$ cat src/rtl/pipe_adder_pkg.sv
// Shared definitions for the pipelined adder/subtractor: operation modes and
// the full-adder cell equations used by every ripple segment.
package pipe_adder_pkg;

  localparam logic MODE_ADD = 1'b0;
  localparam logic MODE_SUB = 1'b1;

  function automatic logic fa_sum(input logic a, input logic b, input logic ci);
    return a ^ b ^ ci;
  endfunction

  function automatic logic fa_carry(input logic a, input logic b, input logic ci);
    return (a & b) | (ci & (a ^ b));
  endfunction

endpackage

$ cat src/rtl/adder_seg.sv
// Combinational SEG-bit ripple slice built from full-adder cells. cmsb is the
// carry into the slice's top bit, needed for signed overflow on the last slice.
module adder_seg
  import pipe_adder_pkg::*;
#(
  parameter int SEG = 4
) (
  input  logic [SEG-1:0] a,
  input  logic [SEG-1:0] b,
  input  logic           cin,
  output logic [SEG-1:0] s,
  output logic           cout,
  output logic           cmsb
);

  logic [SEG:0] c;

  always_comb begin
    c    = '0;
    s    = '0;
    c[0] = cin;
    for (int k = 0; k < SEG; k++) begin
      s[k]   = fa_sum(a[k], b[k], c[k]);
      c[k+1] = fa_carry(a[k], b[k], c[k]);
    end
  end

  assign cout = c[SEG];
  assign cmsb = c[SEG-1];

endmodule

$ cat src/rtl/pipe_adder.sv
// Pipelined two's-complement adder/subtractor: one SEG-bit ripple segment per
// stage, carry and untouched operand bits registered between stages.
module pipe_adder
  import pipe_adder_pkg::*;
#(
  parameter int WIDTH = 16,
  parameter int SEG   = 4
) (
  input  logic             clk,
  input  logic             rst_n,
  input  logic             in_valid,
  output logic             in_ready,
  input  logic [WIDTH-1:0] A,
  input  logic [WIDTH-1:0] B,
  input  logic             SUB,
  output logic             out_valid,
  input  logic             out_ready,
  output logic [WIDTH-1:0] X,
  output logic             Y,
  output logic             OVF
);

  localparam int STAGES = WIDTH / SEG;

  for (genvar i = 0; i < STAGES; i++) begin : stg
    // Operands still to be added shrink by SEG bits per stage; the partial sum grows.
    localparam int SRC_W = WIDTH - SEG * i;
    localparam int SUM_W = SEG * (i + 1);

    logic [SRC_W-1:0] src_a;
    logic [SRC_W-1:0] src_b;
    logic             src_cin;
    logic             src_vld;
    logic             rdy;
    logic             vld_p;
    logic             c_p;
    logic             cout;
    logic [SEG-1:0]   s;
    logic [SUM_W-1:0] sum_next;
    logic [SUM_W-1:0] sum_p;

    // Stage input: the ports for stage 0 (B inverted with carry-in 1 on subtract),
    // otherwise the previous stage's registers.
    if (i == 0) begin : g_src
      assign src_a    = A;
      assign src_b    = (SUB == MODE_ADD) ? B : ~B;
      assign src_cin  = (SUB == MODE_SUB);
      assign src_vld  = in_valid;
      assign sum_next = s;
    end else begin : g_src
      assign src_a    = stg[i-1].g_ops.a_p;
      assign src_b    = stg[i-1].g_ops.b_p;
      assign src_cin  = stg[i-1].c_p;
      assign src_vld  = stg[i-1].vld_p;
      assign sum_next = {s, stg[i-1].sum_p};
    end

    if (i < STAGES - 1) begin : g_ops
      logic [SRC_W-SEG-1:0] a_p;
      logic [SRC_W-SEG-1:0] b_p;
      logic                 unused_cmsb;

      adder_seg #(.SEG(SEG)) u_seg (
        .a    (src_a[SEG-1:0]),
        .b    (src_b[SEG-1:0]),
        .cin  (src_cin),
        .s    (s),
        .cout (cout),
        .cmsb (unused_cmsb)
      );

      // A stage may load whenever it is empty or its successor is loading too.
      assign rdy = !vld_p || stg[i+1].rdy;

      always_ff @(posedge clk) begin
        if (rdy) begin
          a_p <= src_a[SRC_W-1:SEG];
          b_p <= src_b[SRC_W-1:SEG];
        end
      end
    end else begin : g_last
      logic cmsb;
      logic ovf_p;

      adder_seg #(.SEG(SEG)) u_seg (
        .a    (src_a[SEG-1:0]),
        .b    (src_b[SEG-1:0]),
        .cin  (src_cin),
        .s    (s),
        .cout (cout),
        .cmsb (cmsb)
      );

      assign rdy = !vld_p || out_ready;

      always_ff @(posedge clk) begin
        if (!rst_n) begin
          ovf_p <= 1'b0;
        end else if (rdy) begin
          ovf_p <= cmsb ^ cout;
        end
      end
    end

    always_ff @(posedge clk) begin
      if (!rst_n) begin
        vld_p <= 1'b0;
      end else if (rdy) begin
        vld_p <= src_vld;
      end
    end

    // Only the output stage's data is cleared so X/Y start at zero.
    always_ff @(posedge clk) begin
      if (!rst_n && (i == STAGES - 1)) begin
        sum_p <= '0;
        c_p   <= 1'b0;
      end else if (rdy) begin
        sum_p <= sum_next;
        c_p   <= cout;
      end
    end
  end

  assign in_ready  = stg[0].rdy;
  assign out_valid = stg[STAGES-1].vld_p;
  assign X         = stg[STAGES-1].sum_p;
  assign Y         = stg[STAGES-1].c_p;
  assign OVF       = stg[STAGES-1].g_last.ovf_p;

endmodule
$ cat config.mk
export PLATFORM = asap7
export DESIGN_NAME = pipe_adder
export DESIGN_NICKNAME = d
export VERILOG_FILES = /design/src/rtl/pipe_adder_pkg.sv /design/src/rtl/adder_seg.sv /design/src/rtl/pipe_adder.sv
export SDC_FILE = /design/constraint.sdc
export NUM_CORES = 1
export LEC_CHECK = 0
export ABC_AREA = 1
export BUFFER_PORTS_ARGS = -buffer_cell BUFx3_ASAP7_75t_R
export CORE_MARGIN = 1.2
export CORE_UTILIZATION = 63
export CORNER = TC
export DETAILED_ROUTE_END_ITERATION = 16
export GPL_ROUTABILITY_DRIVEN = 0
export PLACE_DENSITY = 0.92
export SLEW_MARGIN = 20
export SYNTH_ARGS = -nofsm -noshare
export SYNTH_HDL_FRONTEND = slang
export SYNTH_SLANG_ARGS = --single-unit
$ cat constraint.sdc
# times in ps, capacitances in fF
create_clock -name clk -period 506 [get_ports clk]
set_input_delay 25.3 -clock clk [delete_from_list [all_inputs] [get_ports clk]]
set_output_delay 25.3 -clock clk [all_outputs]
set_load 0.5 [all_outputs]
After elaboration in Yosys (flattened, before gate mapping)
Cells that the tools add are included.
Word-level totals
  bits in registers: 97
  latch bits: 0
  memory bits (writable): 0
  ROM bits: 0
  output and inout port bits: 20
  word-level logic and storage cells: 110
  memories: 0
Cells by class
  add/subtract/negate cells: 0
  multiply operators: 0
  div/mod/pow operators: 0
  magnitude comparators: 0
  equal/unequal tests: 0
  shifts and indexed selects: 0
  mux-type cells: 1
  bitwise logic cells: 82
  reductions and logical operators: 8
Operator list (count)
  1-bit XOR: 33
  1-bit AND: 32
  16-bit 2-to-1 mux: 1
  16-bit NOT: 1
  1-bit OR: 16
  1-bit zero test: 4
  1-bit logical OR: 4

Depth between registers and ports, before layout
Gate-level depths: netlist (run 1).
  depth after elaboration: 11
  gate-level depth with buffers: 10

Hierarchy
From an unflattened synthesis (run 1), not the netlist that was laid out.
Second synthesis, totals
  cell total of the unflattened synthesis: 442
  area, all modules: 63.161 sq um
Modules (own cells, without submodules)
  pipe_adder: times used 1, cells each 394, area an instance 57.562 sq um, seq. area each 28.285 sq um
  adder_seg: times used 4, cells each 12, area an instance 1.400 sq um, seq. area each 0.000 sq um

Worst setup path before layout (run 1)
No wires, ideal clock.
  kind: input port to flip-flop
  from: input port SUB
  to: register stg[0].sum_p[3]
  arrival time: 284.3 ps
  slack: 200.5 ps
  stages on the path: 8
  path buffers: 2
  cell sequence: BUFx3 > BUFx2 > XNOR2x2 > FAx1 > FAx1 > FAx1 > OAI21x1 > OAI21x1
Between the ends
  longest elaborated chain between the ends: 9
  elaborated cells on any way between the ends: 15
Ends and longest elaborated chain
  from (decl): RTL line pipe_adder.sv:15  | input logic SUB,
  16-bit 2-to-1 mux: RTL line pipe_adder.sv:46  | assign src_b = (SUB == MODE_ADD) ? B : ~B;
  1-bit XOR: RTL line pipe_adder_pkg.sv:13  | return (a & b) | (ci & (a ^ b));
  1-bit AND: RTL line pipe_adder_pkg.sv:13
  1-bit OR: RTL line pipe_adder_pkg.sv:13
  1-bit AND: RTL line pipe_adder_pkg.sv:13
  1-bit OR: RTL line pipe_adder_pkg.sv:13
  1-bit AND: RTL line pipe_adder_pkg.sv:13
  1-bit OR: RTL line pipe_adder_pkg.sv:13
  1-bit XOR *: RTL line pipe_adder_pkg.sv:9  | return a ^ b ^ ci;
  named net stg[0].g_ops.u_seg.s[3]: RTL line adder_seg.sv:11  | output logic [SEG-1:0] s,
  to (signal assigned): RTL line pipe_adder.sv:119  | sum_p <= sum_next;
  to (decl): RTL line pipe_adder.sv:40  | logic [SUM_W-1:0] sum_p;
Mark *: on every way through the listed nets, which the timed path passes. The rest lies on a longest branch.
A chain may end at the register's enable or synchronous reset.

Worst setup path after layout (run 1)
  from: register stg[1].vld_p
  to: output port in_ready
Between the ends
  longest elaborated chain between the ends: 3
Ends and longest elaborated chain
  from (decl): RTL line pipe_adder.sv:35  | logic vld_p;
  from (signal assigned): RTL line pipe_adder.sv:109  | vld_p <= src_vld;
  1-bit zero test: RTL line pipe_adder.sv:73  | assign rdy = !vld_p || stg[i+1].rdy;
  1-bit logical OR (2 in series): RTL line pipe_adder.sv:73
  to (decl): RTL line pipe_adder.sv:12  | output logic in_ready,
Every way passes these cells.

==> results of run 1 <==
==> per-layer routing <==
layer | up-vias | global-route usage, % | wire (µm)
M2 | 2087 | 19.1 | 379
M5 | 0 | 2.99 | 32
M4 | 28 | 2.61 | 77
M7 | - | 0 | 0
M6 | 0 | 0 | 0
M3 | 197 | 17.2 | 519
M1 | 1553 | - | -
==> power groups by stage <==
stage | clock network (mW) | registers (mW) | logic (mW)
global route | 0.137 | 0.293 | 0.140
finish | 0.130 | 0.291 | 0.133
detailed placement | 0 | 0.301 | 0.122
global placement | 0 | 0.300 | 0.120
CTS | 0.130 | 0.291 | 0.132
floorplan | 0 | 0.298 | 0.0974
==> area by class of cell <==
type	instances	area, µm²
timing repair buffer	130	10.4
clock buffer	12	1.37
clock inverter	4	0.569
fill	364	19.3
tap	70	2.04
multi-input combinational	230	26.5
sequential	97	28.3
inverter	75	3.30
==> metrics by stage <==
stage               cell area [µm²]  cells  utilization, %  worst slack [ps]  hold WS (ps)
detailed placement             65.5    532            71.3               205          43.3
floorplan                      60.5    429               -               200          25.7
finish                         72.5    618            79.0               138          5.08
global placement               65.5    532            71.3               212          42.7
CTS                            72.2    614            78.6               138        0.0622
global route                   72.5    618            79.0               120          1.62
==> worst min path at each step <==
| stage | startpoint | to | slack, ps |
|---|---|---|---|
| global route | B[1] | stg[0].sum_p[1] | 2 |
| CTS | rst_n | out_valid | 0.06 |
| global placement | A[9] | stg[0].g_ops.a_p[5] | 43 |
| floorplan | A[4] | stg[0].g_ops.a_p[0] | 26 |
| finish | B[1] | stg[0].sum_p[1] | 5 |
| detailed placement | A[7] | stg[0].g_ops.a_p[3] | 43 |
==> cells by family (layout without fill, tap and decap cells) <==
family	count (synthesis)	after routing	synth area share [%]
AND/OR/NAND/NOR	34	34	5.59
adder cells (fa/ha/maj)	15	15	5.06
flip-flops	97	97	46.8
buffers and inverters	102	221	9.33
XOR/XNOR	16	16	4.24
AO/OA/AOI/OAI	165	165	29.0
==> placed cells by master (no fill, tap or decap), types with 2 or more instances in the layout <==
cell / n
AO21x1: 43
AOI21x1: 14
BUFx2: 80
BUFx3: 59
DFFHQNx1: 96
FAx1: 15
INVx1: 74
INVx3: 2
NOR2x1: 29
OA21x2: 32
OAI21x1: 76
XNOR2x2: 2
XOR2x2: 14
==> sequential cells by signal, indices dropped and copies added (netlist names), 3 cells and up <==
name and cells:
X 16, stg.c_p 3, stg.sum_p 24, stg.g_ops.a_p 24
stg.g_ops.b_p 24, stg.vld_p 3
==> critical path: stages, from the launching register on <==
cell      delay [ps]
DFFHQNx1          62
INVx2             35
NAND3x1          124
BUFx3             46
==> flow_results.org, run 1 <==
** Die
- Area enclosed by the die boundary :: around 150 µm²
- Chip width :: around 12 µm
- Num ports :: 57
- Starting utilization of the core area :: between 60% and 70%
- Placeable core region :: a little over 90 µm²
- Die height :: about 12 µm
- Row generation in the floorplan step produced 35 rows.

** Timing
- After routing, the total negative slack on setup checks comes to 0 ps.
- Worst relative slew slack :: between 20% and 30%
- Counting I/O delays and the setup requirement, the final critical path takes 368 ps.
- At the pin with the least slew margin, the transition time is roughly 230 ps.
- Fmax :: roughly 2700 MHz
- Share of the cycle needed by the critical path after routing :: 72.6%
- Final hold vios :: 0
- Between clock sinks in the finished design, the worst skew comes to ~8.5 ps.
- Setup violations remaining at the end of the flow were counted as 0.
- Setup repair after global routing left no endpoint under its margin.
- Number of pins with negative max-slew slack in the final report :: 0

** Detailed routing
- Via count normalized by instance count :: ~6.3
- DRT Pass-1 Iters :: 3
- Drt first-iter violations :: around 110
- For this block, the via count after detailed routing is 3,865.
- DRC violations left :: 0
- Mean routed wirelength per cell :: ~1.6 µm
- The routed design has 1.01 mm of wire.
- Number of nets still failing antenna checks after routing :: 0

** Clock tree
- Post-CTS Setup Bufs :: 0
- The clock passes through at most 2 buffers.
- After clock tree synthesis, the clock-pin slew on the worst setup and hold paths is 49 ps.
- TritonCTS built the clock tree.
- The clock reaches the later pin of the worst-skew pair after around 69 ps.
- CTS root buffer :: BUFx2
- For this design, the CTS-stage hold fixing added 66 buffers.
- The clock net in this run drives a total of 97 sinks.
- In this run, CTS created clock tree buffers numbering 9.
- CTS HTree Levels :: 3
- In this run, post-CTS repair resized a total of 0 instances.

** Synthesis
- For this run, asynchronously set or reset flops after synthesis account for 0%.
- Seq/Total Area, Yosys :: a little under half
- Mapped cell area :: roughly 60 µm²
- Synthesis inferred 97 register bits.
- After technology mapping, the gate count stands at 429.
- Top cells by area, synth :: DFFHQNx1 (47%), OAI21x1 (15%), AO21x1 (6.2%)
- Predominant post-synthesis flop cell :: DFFHQNx1
- Library cell with the largest summed area after synthesis :: DFFHQNx1
- A synthesized cell averages between 0.1 and 0.15 µm².
- DFFHQNx1 is the most common cell in the netlist.
- Top cells by count, synth :: DFFHQNx1 (97), OAI21x1 (76), INVx1 (74)
- Summed over its instances, the top area cell type makes up between 40% and 50% of the synthesized netlist area.
- For this run, the number of Yosys warnings is 1.
- The netlist uses 20 different library cells.
- Synthesis produced a netlist with a net count of ~480.

** Final layout
- The number of antenna diodes in the final layout is 0.
- From synthesis to final layout, the design area changed by 19.9%.
- In the final layout, the share of cells above drive strength 1 is a little over a third.
- The net count of the finished layout is approximately 600.

** GRT
- The via count of the first global-routing pass came to between 3,000 and 4,000.
- The first global-routing pass estimated approximately 1.7 mm of wire.
- GRT Resource Usage Total :: around 8.6%
- Summed over all layers, the global routing overflow is 0.
- Entering global routing, the biggest net connects 65 pins.

** Power
- VDD sags by at most ~4.1 mV.
- Total power density per cell area :: about 7600 nW/µm²
- In this run the static leakage power is between 50 and 60 nW.
- Cell-internal power :: 0.397 mW
- Total Power Consumption :: ~0.55 mW
- Clock network fraction of design power :: a little under a quarter
- Part of the total power dissipated in sequential elements :: around 53%
- Net switching is between 20% and 30% of the power.
- Net switching component of the power :: roughly 0.16 mW
- Logic gate share of total power :: 24.0%

** Place
- DPL Wire Length :: around 640 µm
- Input and output buffers added on the ports amount to 56.

** Hold path
- Worst hold path depth :: 5
- The tightest min-delay check is of the in2reg type.

** Critical path
- The worst register-to-register path begins at stg[1].vld_p.
- Following the worst setup path forward leads to its endpoint at in_ready.
- The worst setup path is captured at an output port.
- Across all register-to-register paths, the minimum setup slack is approximately 200 ps.
- The worst setup path is launched from a flip-flop.
- Critical path origin :: stg[1].vld_p
- Measured in cells, the most critical reg-to-reg path has a length of 4.
- Arrival time reported for the critical path endpoint :: about 340 ps
- The worst register-to-register path ends at stg[0].g_ops.b_p[11].
- Required time reported for the critical path endpoint :: slightly below 500 ps
- Peak fanout along the critical path :: 21
- By startpoint and endpoint, the worst setup path is classified as reg2out.

** Outcome
- The flow ran to the end, and the final reports show no timing, DRC or antenna violations.

** Run
- The tool flagged a number of max-cap violations equal to 0.
Note: power is estimated with default switching activity, not from simulation.
==> run 2, diff against run 1 <==
- CORE_UTILIZATION: 63 -> 58
- PLACE_DENSITY: 0.92 -> 0.86
- clock period: 506 -> 340 ps (I/O delays scaled with it)
==> run 2 against run 1 <==
Clock-buffer cell count is the same. Non-clock buffer count grew 20. Setup slack lost 120 ps. Core utilization shrank 6.1 points. Worst hold slack lost 1.1 ps. Sequential power grew 48%. Design area grew 1.8%. Register-to-register slack lost 170 ps. Clock skew shrank 0.73 ps. Critical path depth grew 1. Sequential share of layout area shrank 0.71 points. Wire length shrank 7.5%. Critical endpoint unchanged.
==> flow_results.org, run 2 (synthesis results as in run 1) <==
** GRT
- The via count of the first global-routing pass is roughly 3,800.
- GRT Resource Usage Total :: under 10%
- Largest net degree at the start of global routing :: 57
- After global routing the overflow that remains totals 0.
- Global-route wire length before repair :: between 1.5 and 2 mm

** Die
- During I/O placement, the number of pins put on the boundary was 57.
- Chip width :: about 13 µm
- The floorplan step defined a core boundary enclosing ~100 µm².
- Once the floorplan was initialized, standard cells occupied ~60% of the core.
- The die covers ~160 µm².
- After floorplanning, the core was divided into 37 placement rows.
- Die height :: 12.6 µm

** Detailed routing
- In this run the remaining antenna-violating nets after routing total 0.
- Wires add up to just over 900 µm.
- Summing over every cut layer, the via total after detailed routing is 3,878.
- In this run, the number of DRC markers left after iteration 0 of detailed routing was 52.
- Using the TritonRoute via totals, the vias-per-cell ratio works out to approximately 6.
- Mean routed wirelength per cell :: around 1.5 µm
- DRC violations left :: 0
- DRT Pass-1 Iters :: 4

** Clock tree
- For this design, the sink count on the clock tree is slightly below 100.
- CTS root buffer :: BUFx2
- For the worst-skew pair, the clock arrives at the later sink with an insertion delay of 69 ps.
- After clock tree synthesis, the clock-pin slew on the worst setup and hold paths is 46 ps.
- CTS HTree Levels :: 3
- Gates resized during post-CTS repair numbered 0.
- TritonCTS built the clock tree.
- The number of clock buffers added by TritonCTS is 9.
- Clock Tree Buf Depth :: 2
- Post-CTS Setup Bufs :: 0
- Buffers inserted to repair hold after CTS numbered 79.

** Final layout
- The largest registers in the layout are stg.g_ops.a_p: 24 flops, stg.g_ops.b_p: 24 flops, stg.sum_p: 24 flops.
- Measured on the finished design, the core utilization comes to 72.8%.
- Leaving out fill and tap cells, the most frequent cell in the layout is BUFx2.
- Proportion of layout cells with a drive suffix above 1 :: roughly two fifths
- Fill cell instance count of the final layout :: between 400 and 500
- Net total in the final layout :: slightly above 600
- Commonest cells after routing, fill and taps aside :: BUFx2 (97), DFFHQNx1 (96), OAI21x1 (76)
- Relative to the synthesized area, the layout overhead comes to 22.2%.
- For this run, the number of standard cells in the final layout without fillers is 642.
- Number of diodes :: 0

** Power
- The clock network accounts for between 20% and 30% of the total power.
- Cell-internal power :: around 0.58 mW
- Dividing total power by cell area gives a power density of roughly 11,000 nW/µm².
- Summing internal, switching and leakage power gives ~0.81 mW.
- IR drop worst, VDD :: a little under 5 mV
- The share of total power dissipated in combinational logic is roughly a quarter.
- Net switching component of the power :: around 0.23 mW
- The share of total power dissipated in sequential elements is between 50% and 60%.
- Standby leakage power :: 57.7 nW
- In this run switching power makes up between 20% and 30% of total power.

** Place
- Placed cells :: roughly 540
- DPL Wire Length :: roughly 640 µm
- Count of buffers from port buffering :: 56

** Hold path
- The worst hold path begins at A[8].
- For hold timing, the worst endpoint is stg[0].g_ops.a_p[4].
- Counting instances, the worst hold path has a depth of 6.
- The path class of the tightest hold or removal check is in2reg.

** Timing
- Hold WS :: approximately 4 ps
- Tmin final :: ~320 ps
- Adding up every negative setup slack in the final design gives 0 ps.
- Final hold vios :: 0
- Fmax :: 3150 MHz
- The clock arrives with between 7 and 8 ps of skew.
- Worst relative slew slack :: between 50% and 60%
- Setup violations remaining at the end of the flow were counted as 0.
- Number of pins with negative max-slew slack in the final report :: 0
- At the pin with the least slew margin, the transition time is between 150 and 200 ps.
- RSZ-0062 raised after global routing :: false
- Share of the cycle needed by the critical path after routing :: 93.4%

** Critical path
- In this run the critical register-to-register path is captured at stg[1].sum_p[7].
- Reg-to-Reg Start :: stg[0].g_ops.a_p[0]
- Required time reported for the critical path endpoint :: 323 ps
- STA classifies the critical path startpoint as a flip-flop.
- Depth of the worst register-to-register path :: 10
- In this run the register-to-register setup slack is between 30 and 40 ps.
- In this run the worst setup path begins at stg[1].vld_p.
- Arrival time reported for the critical path endpoint :: 301 ps
- Critical setup path kind :: reg2out
- CP Capture Type :: output port
- Peak fanout along the critical path :: 31

** Outcome
- The run finished with clean final reports.

** Run
- # Max-Cap Violations :: 0
==> run 2: changes by cell type in the layout (fill, tap and decap cells not counted) <==
cell	before	now
BUFx10	1	2
INVx3	2	1
BUFx24	1	0
BUFx3	59	60
BUFx6f	1	3
INVx6	0	2
CKINVDCx5p33	1	0
BUFx2	80	97
==> run 2: how the worst max path moves through the flow <==
stage | endpoint | depth (start not counted) | slack (ps)
after floorplan | stg[0].sum_p[3] | 8 | 43
after global placement | X[15] | 9 | 48
after detailed placement | X[15] | 9 | 38
after CTS | in_ready | 4 | 22
after global routing | in_ready | 4 | 9
final | in_ready | 4 | 22
==> run 2: worst max-delay path: stages (launching register included) <==
cell      delay, ps
DFFHQNx1         62
INVx2            34
NAND3x1          28
BUFx3            62
BUFx3            36
==> run 2: area by class of cell <==
class / instances / area, µm² / area share, %
clock buffer: 12 / 1.14 / 1.54
clock inverter: 4 / 0.408 / 0.553
inverter: 75 / 3.30 / 4.46
multi-input combinational: 230 / 26.5 / 35.9
sequential: 97 / 28.3 / 38.3
tap: 74 / 2.16 / 2.92
timing repair buffer: 150 / 12.0 / 16.3
==> run 2: metal layers <==
layer | wire length [µm] | GRT usage, % | part of all wire [%]
M2 | 368 | 16.7 | 39
M3 | 454 | 15.0 | 49
M4 | 76 | 2.55 | 8.1
M5 | 34 | 2.78 | 3.6
M6 | 0 | 0 | 0
M7 | 0 | 0 | 0
==> run 2: metrics by stage <==
step	instance area [µm²]	worst slack, ps
6_report	73.9	22.4
5_1_grt	73.9	8.96
4_1_cts	73.3	22.2
3_5_place_dp	66.0	37.8
3_3_place_gp	66.0	48.1
2_1_floorplan	60.5	42.8
==> run 2: power groups by stage <==
stage / Clock (mW) / Sequential, mW / Combinational, mW
floorplan: 0 / 0.444 / 0.145
global placement: 0 / 0.446 / 0.179
detailed placement: 0 / 0.447 / 0.182
CTS: 0.179 / 0.432 / 0.199
global route: 0.189 / 0.434 / 0.212
finish: 0.178 / 0.432 / 0.200
==> run 3, diff against run 2 <==
- REMOVE_ABC_BUFFERS: not set -> 1
==> run 3 against run 2 <==
Core utilization is 0.88 points lower. Largest cell class unchanged. Critical endpoint is now stg[1].sum_p[7]. Clock-buffer cell count unchanged. Wire length down 0.11%. Worst hold slack worse by 0.26 ps. Clock power down 13%. Setup slack gained 10 ps. Clock skew grew 0.056 ps. Total power shrank 3.0%. Non-clock buffer count decreased by 9. Register-to-register slack better by 2 ps. Combinational power about the same. Sequential share of layout area up 0.47 points.
==> flow_results.org, run 3 (synthesis results as in run 1) <==
** Critical path
- In this run the worst setup path begins at stg[0].g_ops.a_p[0].
- Among all stages on the critical path, the largest delay is contributed by DFFHQNx1.
- CP Cell Sequence :: INVx1 -> FAx1 -> INVx1 -> FAx1 -> INVx1 -> FAx1 -> INVx1 -> FAx1 -> AO21x1 -> OAI21x1
- The critical path ends at stg[1].sum_p[7].
- CP Capture Type :: flip-flop
- Peak fanout along the critical path :: 2
- Critical setup path kind :: reg2reg
- The number of cells on the worst reg-to-reg path is 10.
- STA puts the critical path data required time at between 300 and 400 ps.
- Arrival time reported for the critical path endpoint :: roughly 360 ps
- In this run the critical register-to-register path is captured at stg[1].sum_p[7].
- The largest single stage delay on the critical path is roughly 66 ps.
- STA classifies the critical path startpoint as a flip-flop.
- The worst register-to-register path begins at stg[0].g_ops.a_p[0].
- The worst register-to-register path has a setup slack of ~33 ps.

** GRT
- Entering global routing, the biggest net connects 46 pins.
- The via count of the first global-routing pass came to between 3,000 and 4,000.
- For this run the aggregate overflow at the end of global routing stands at 0.
- The first global-routing pass estimated approximately 1.6 mm of wire.
- GRT Resource Usage Total :: 7.54%

** Clock tree
- PostCTS Resize Cnt :: 0
- CTS root buffer :: BUFx2
- CTS HTree Levels :: 3
- # clock sinks :: 97
- Inserted Clock Buffers :: 9
- Counting along the longest clock path gives a buffer depth of 2.
- Clock-pin slew was measured on the worst setup and hold paths at ~47 ps.
- Clock insertion delay at the later pin of the skew report :: ~70 ps
- TritonCTS built the clock tree.
- Post-CTS Setup Bufs :: 0
- Buffers inserted to repair hold after CTS numbered between 70 and 80.

** Outcome
- The flow ran to the end, and the final reports show no timing, DRC or antenna violations.

** Timing
- Setup repair after global routing left no endpoint under its margin.
- For the pin with the worst max-slew slack, the measured transition is between 100 and 150 ps.
- On the final layout, the worst hold slack is approximately 3.7 ps.
- The routed design could run at a clock period as short as ~310 ps.
- After layout, the worst path uses roughly 90% of the clock period.
- Final hold vios :: 0
- For this run, the top clock speed supported by timing is between 3000 and 4000 MHz.
- Endpoints failing setup :: 0
- Measured against its own limit, the worst slew margin works out to between 50 and 60%.
- The final-report max-slew violation count was 0.
- On the final layout, the worst clock skew is roughly 7.8 ps.

** Final layout
- Number of diodes :: 0
- Proportion of layout cells with a drive suffix above 1 :: about 37%
- Leaving out fill and tap cells, the most frequent cell in the layout is DFFHQNx1.
- Utilization after layout :: a little under three quarters
- Layout area overhead :: 20.7%
- The largest registers in the layout are stg.g_ops.a_p: 24 flops, stg.g_ops.b_p: 24 flops, stg.sum_p: 24 flops.
- Commonest cells after routing, fill and taps aside :: DFFHQNx1 (96), BUFx2 (86), OAI21x1 (76)
- Net total in the final layout :: 606

** Detailed routing
- DRT Pass-1 Iters :: 2
- Using the TritonRoute via totals, the vias-per-cell ratio works out to roughly 6.2.
- M3 WL :: between 400 and 500 µm
- Mean routed wirelength per cell :: between 1 and 1.5 µm
- Routed via count :: 3,916
- Summed over all nets, wire length on M4 after detailed routing comes to about 64 µm.
- After detailed routing, the wire length on M2 is between 300 and 400 µm.
- DRC violations left :: 0
- Routed wire length :: 932 µm
- Drt first-iter violations :: 105
- The count of nets left with antenna violations once routing finished came out at 0.

** Die
- Die height :: between 10 and 15 µm
- 57 I/O pins were placed.
- After floorplanning, the core was divided into 37 placement rows.
- The core region is ~100 µm².
- Starting utilization of the core area :: between 50% and 60%
- Area enclosed by the die boundary :: 159 µm²
- The die is 12.6 µm wide.

** Power
- Total power for the finished layout comes to between 0.7 and 0.8 mW.
- Total power density per cell area :: 10,800 nW/µm²
- The worst-case IR drop observed on VDD is around 4.8 mV.
- In this run the static leakage power is between 50 and 60 nW.

** Hold path
- The worst hold path belongs to the class in2reg.

** Run
- # Max-Cap Violations :: 0

** Place
- Count of buffers from port buffering :: 56
- Summed over all nets, the half-perimeter wirelength after detailed placement is between 600 and 700 µm.
## run 3: changes by cell type in the layout (fill, tap and decap cells not counted), moves of 2 or more
cell	change
BUFx2	-11
INVx3	+2
BUFx6f	-2
BUFx3	+3
BUFx4f	+2
INVx6	-2
## run 3: worst max-delay path, delay by kind of cell (launching register included)
| kind | cells | cell delay (ps) |
|---|---|---|
| fa+ha+maj | 4 | 115 |
| buf+inv | 4 | 70 |
| compound gates | 2 | 38 |
| flops | 1 | 66 |
## run 3: stage by stage
step | std cells | TNS [ps] | worst slack (ps) | cell area [µm²]
final | 633 | 0 | 32.9 | 73.0
after global routing | 633 | 0 | 12.5 | 73.0
after CTS | 633 | 0 | 30.8 | 73.0
after detailed placement | 541 | 0 | 39.5 | 66.1
after global placement | 541 | 0 | 46.8 | 66.1
after floorplan | 402 | -4280 | -139 | 58.1
## run 3: final cells by class
cell class	count	area, µm²
Fill cell	472	28.4
Tap cell	74	2.16
Multi-Input combinational cell	230	26.5
Timing Repair Buffer	141	11.4
Clock buffer	12	0.962
Clock inverter	4	0.321
Inverter	75	3.30
Sequential cell	97	28.3
## run 3: worst min-delay path by stage
| stage | from | endpoint | slack (ps) | depth (start not counted) |
|---|---|---|---|---|
| after floorplan | A[4] | stg[0].g_ops.a_p[0] | 17 | 2 |
| after global placement | A[12] | stg[0].g_ops.a_p[8] | 34 | 3 |
| after detailed placement | A[6] | stg[0].g_ops.a_p[2] | 35 | 3 |
| after CTS | A[6] | stg[0].g_ops.a_p[2] | 1 | 6 |
| after global routing | A[12] | stg[0].g_ops.a_p[8] | 0.5 | 6 |
| final | out_ready | stg[1].sum_p[0] | 4 | 4 |
## run 3: power breakdown
group | switching (mW) | leakage (nW) | internal, mW
logic | 0.0874 | 33.2 | 0.110
registers | 0.0277 | 22.3 | 0.404
clock network | 0.110 | 1.31 | 0.0458
total | 0.225 | 56.8 | 0.560
## run 3: metal layers
layer	global-route usage, %	vias to the layer above	part of all wire (%)
M2	15.0	2137	36
M7	0	-	0
M4	1.94	51	6.9
M5	3.69	0	5.8
M6	0	0	0
M1	-	1575	-
M3	16.1	153	51
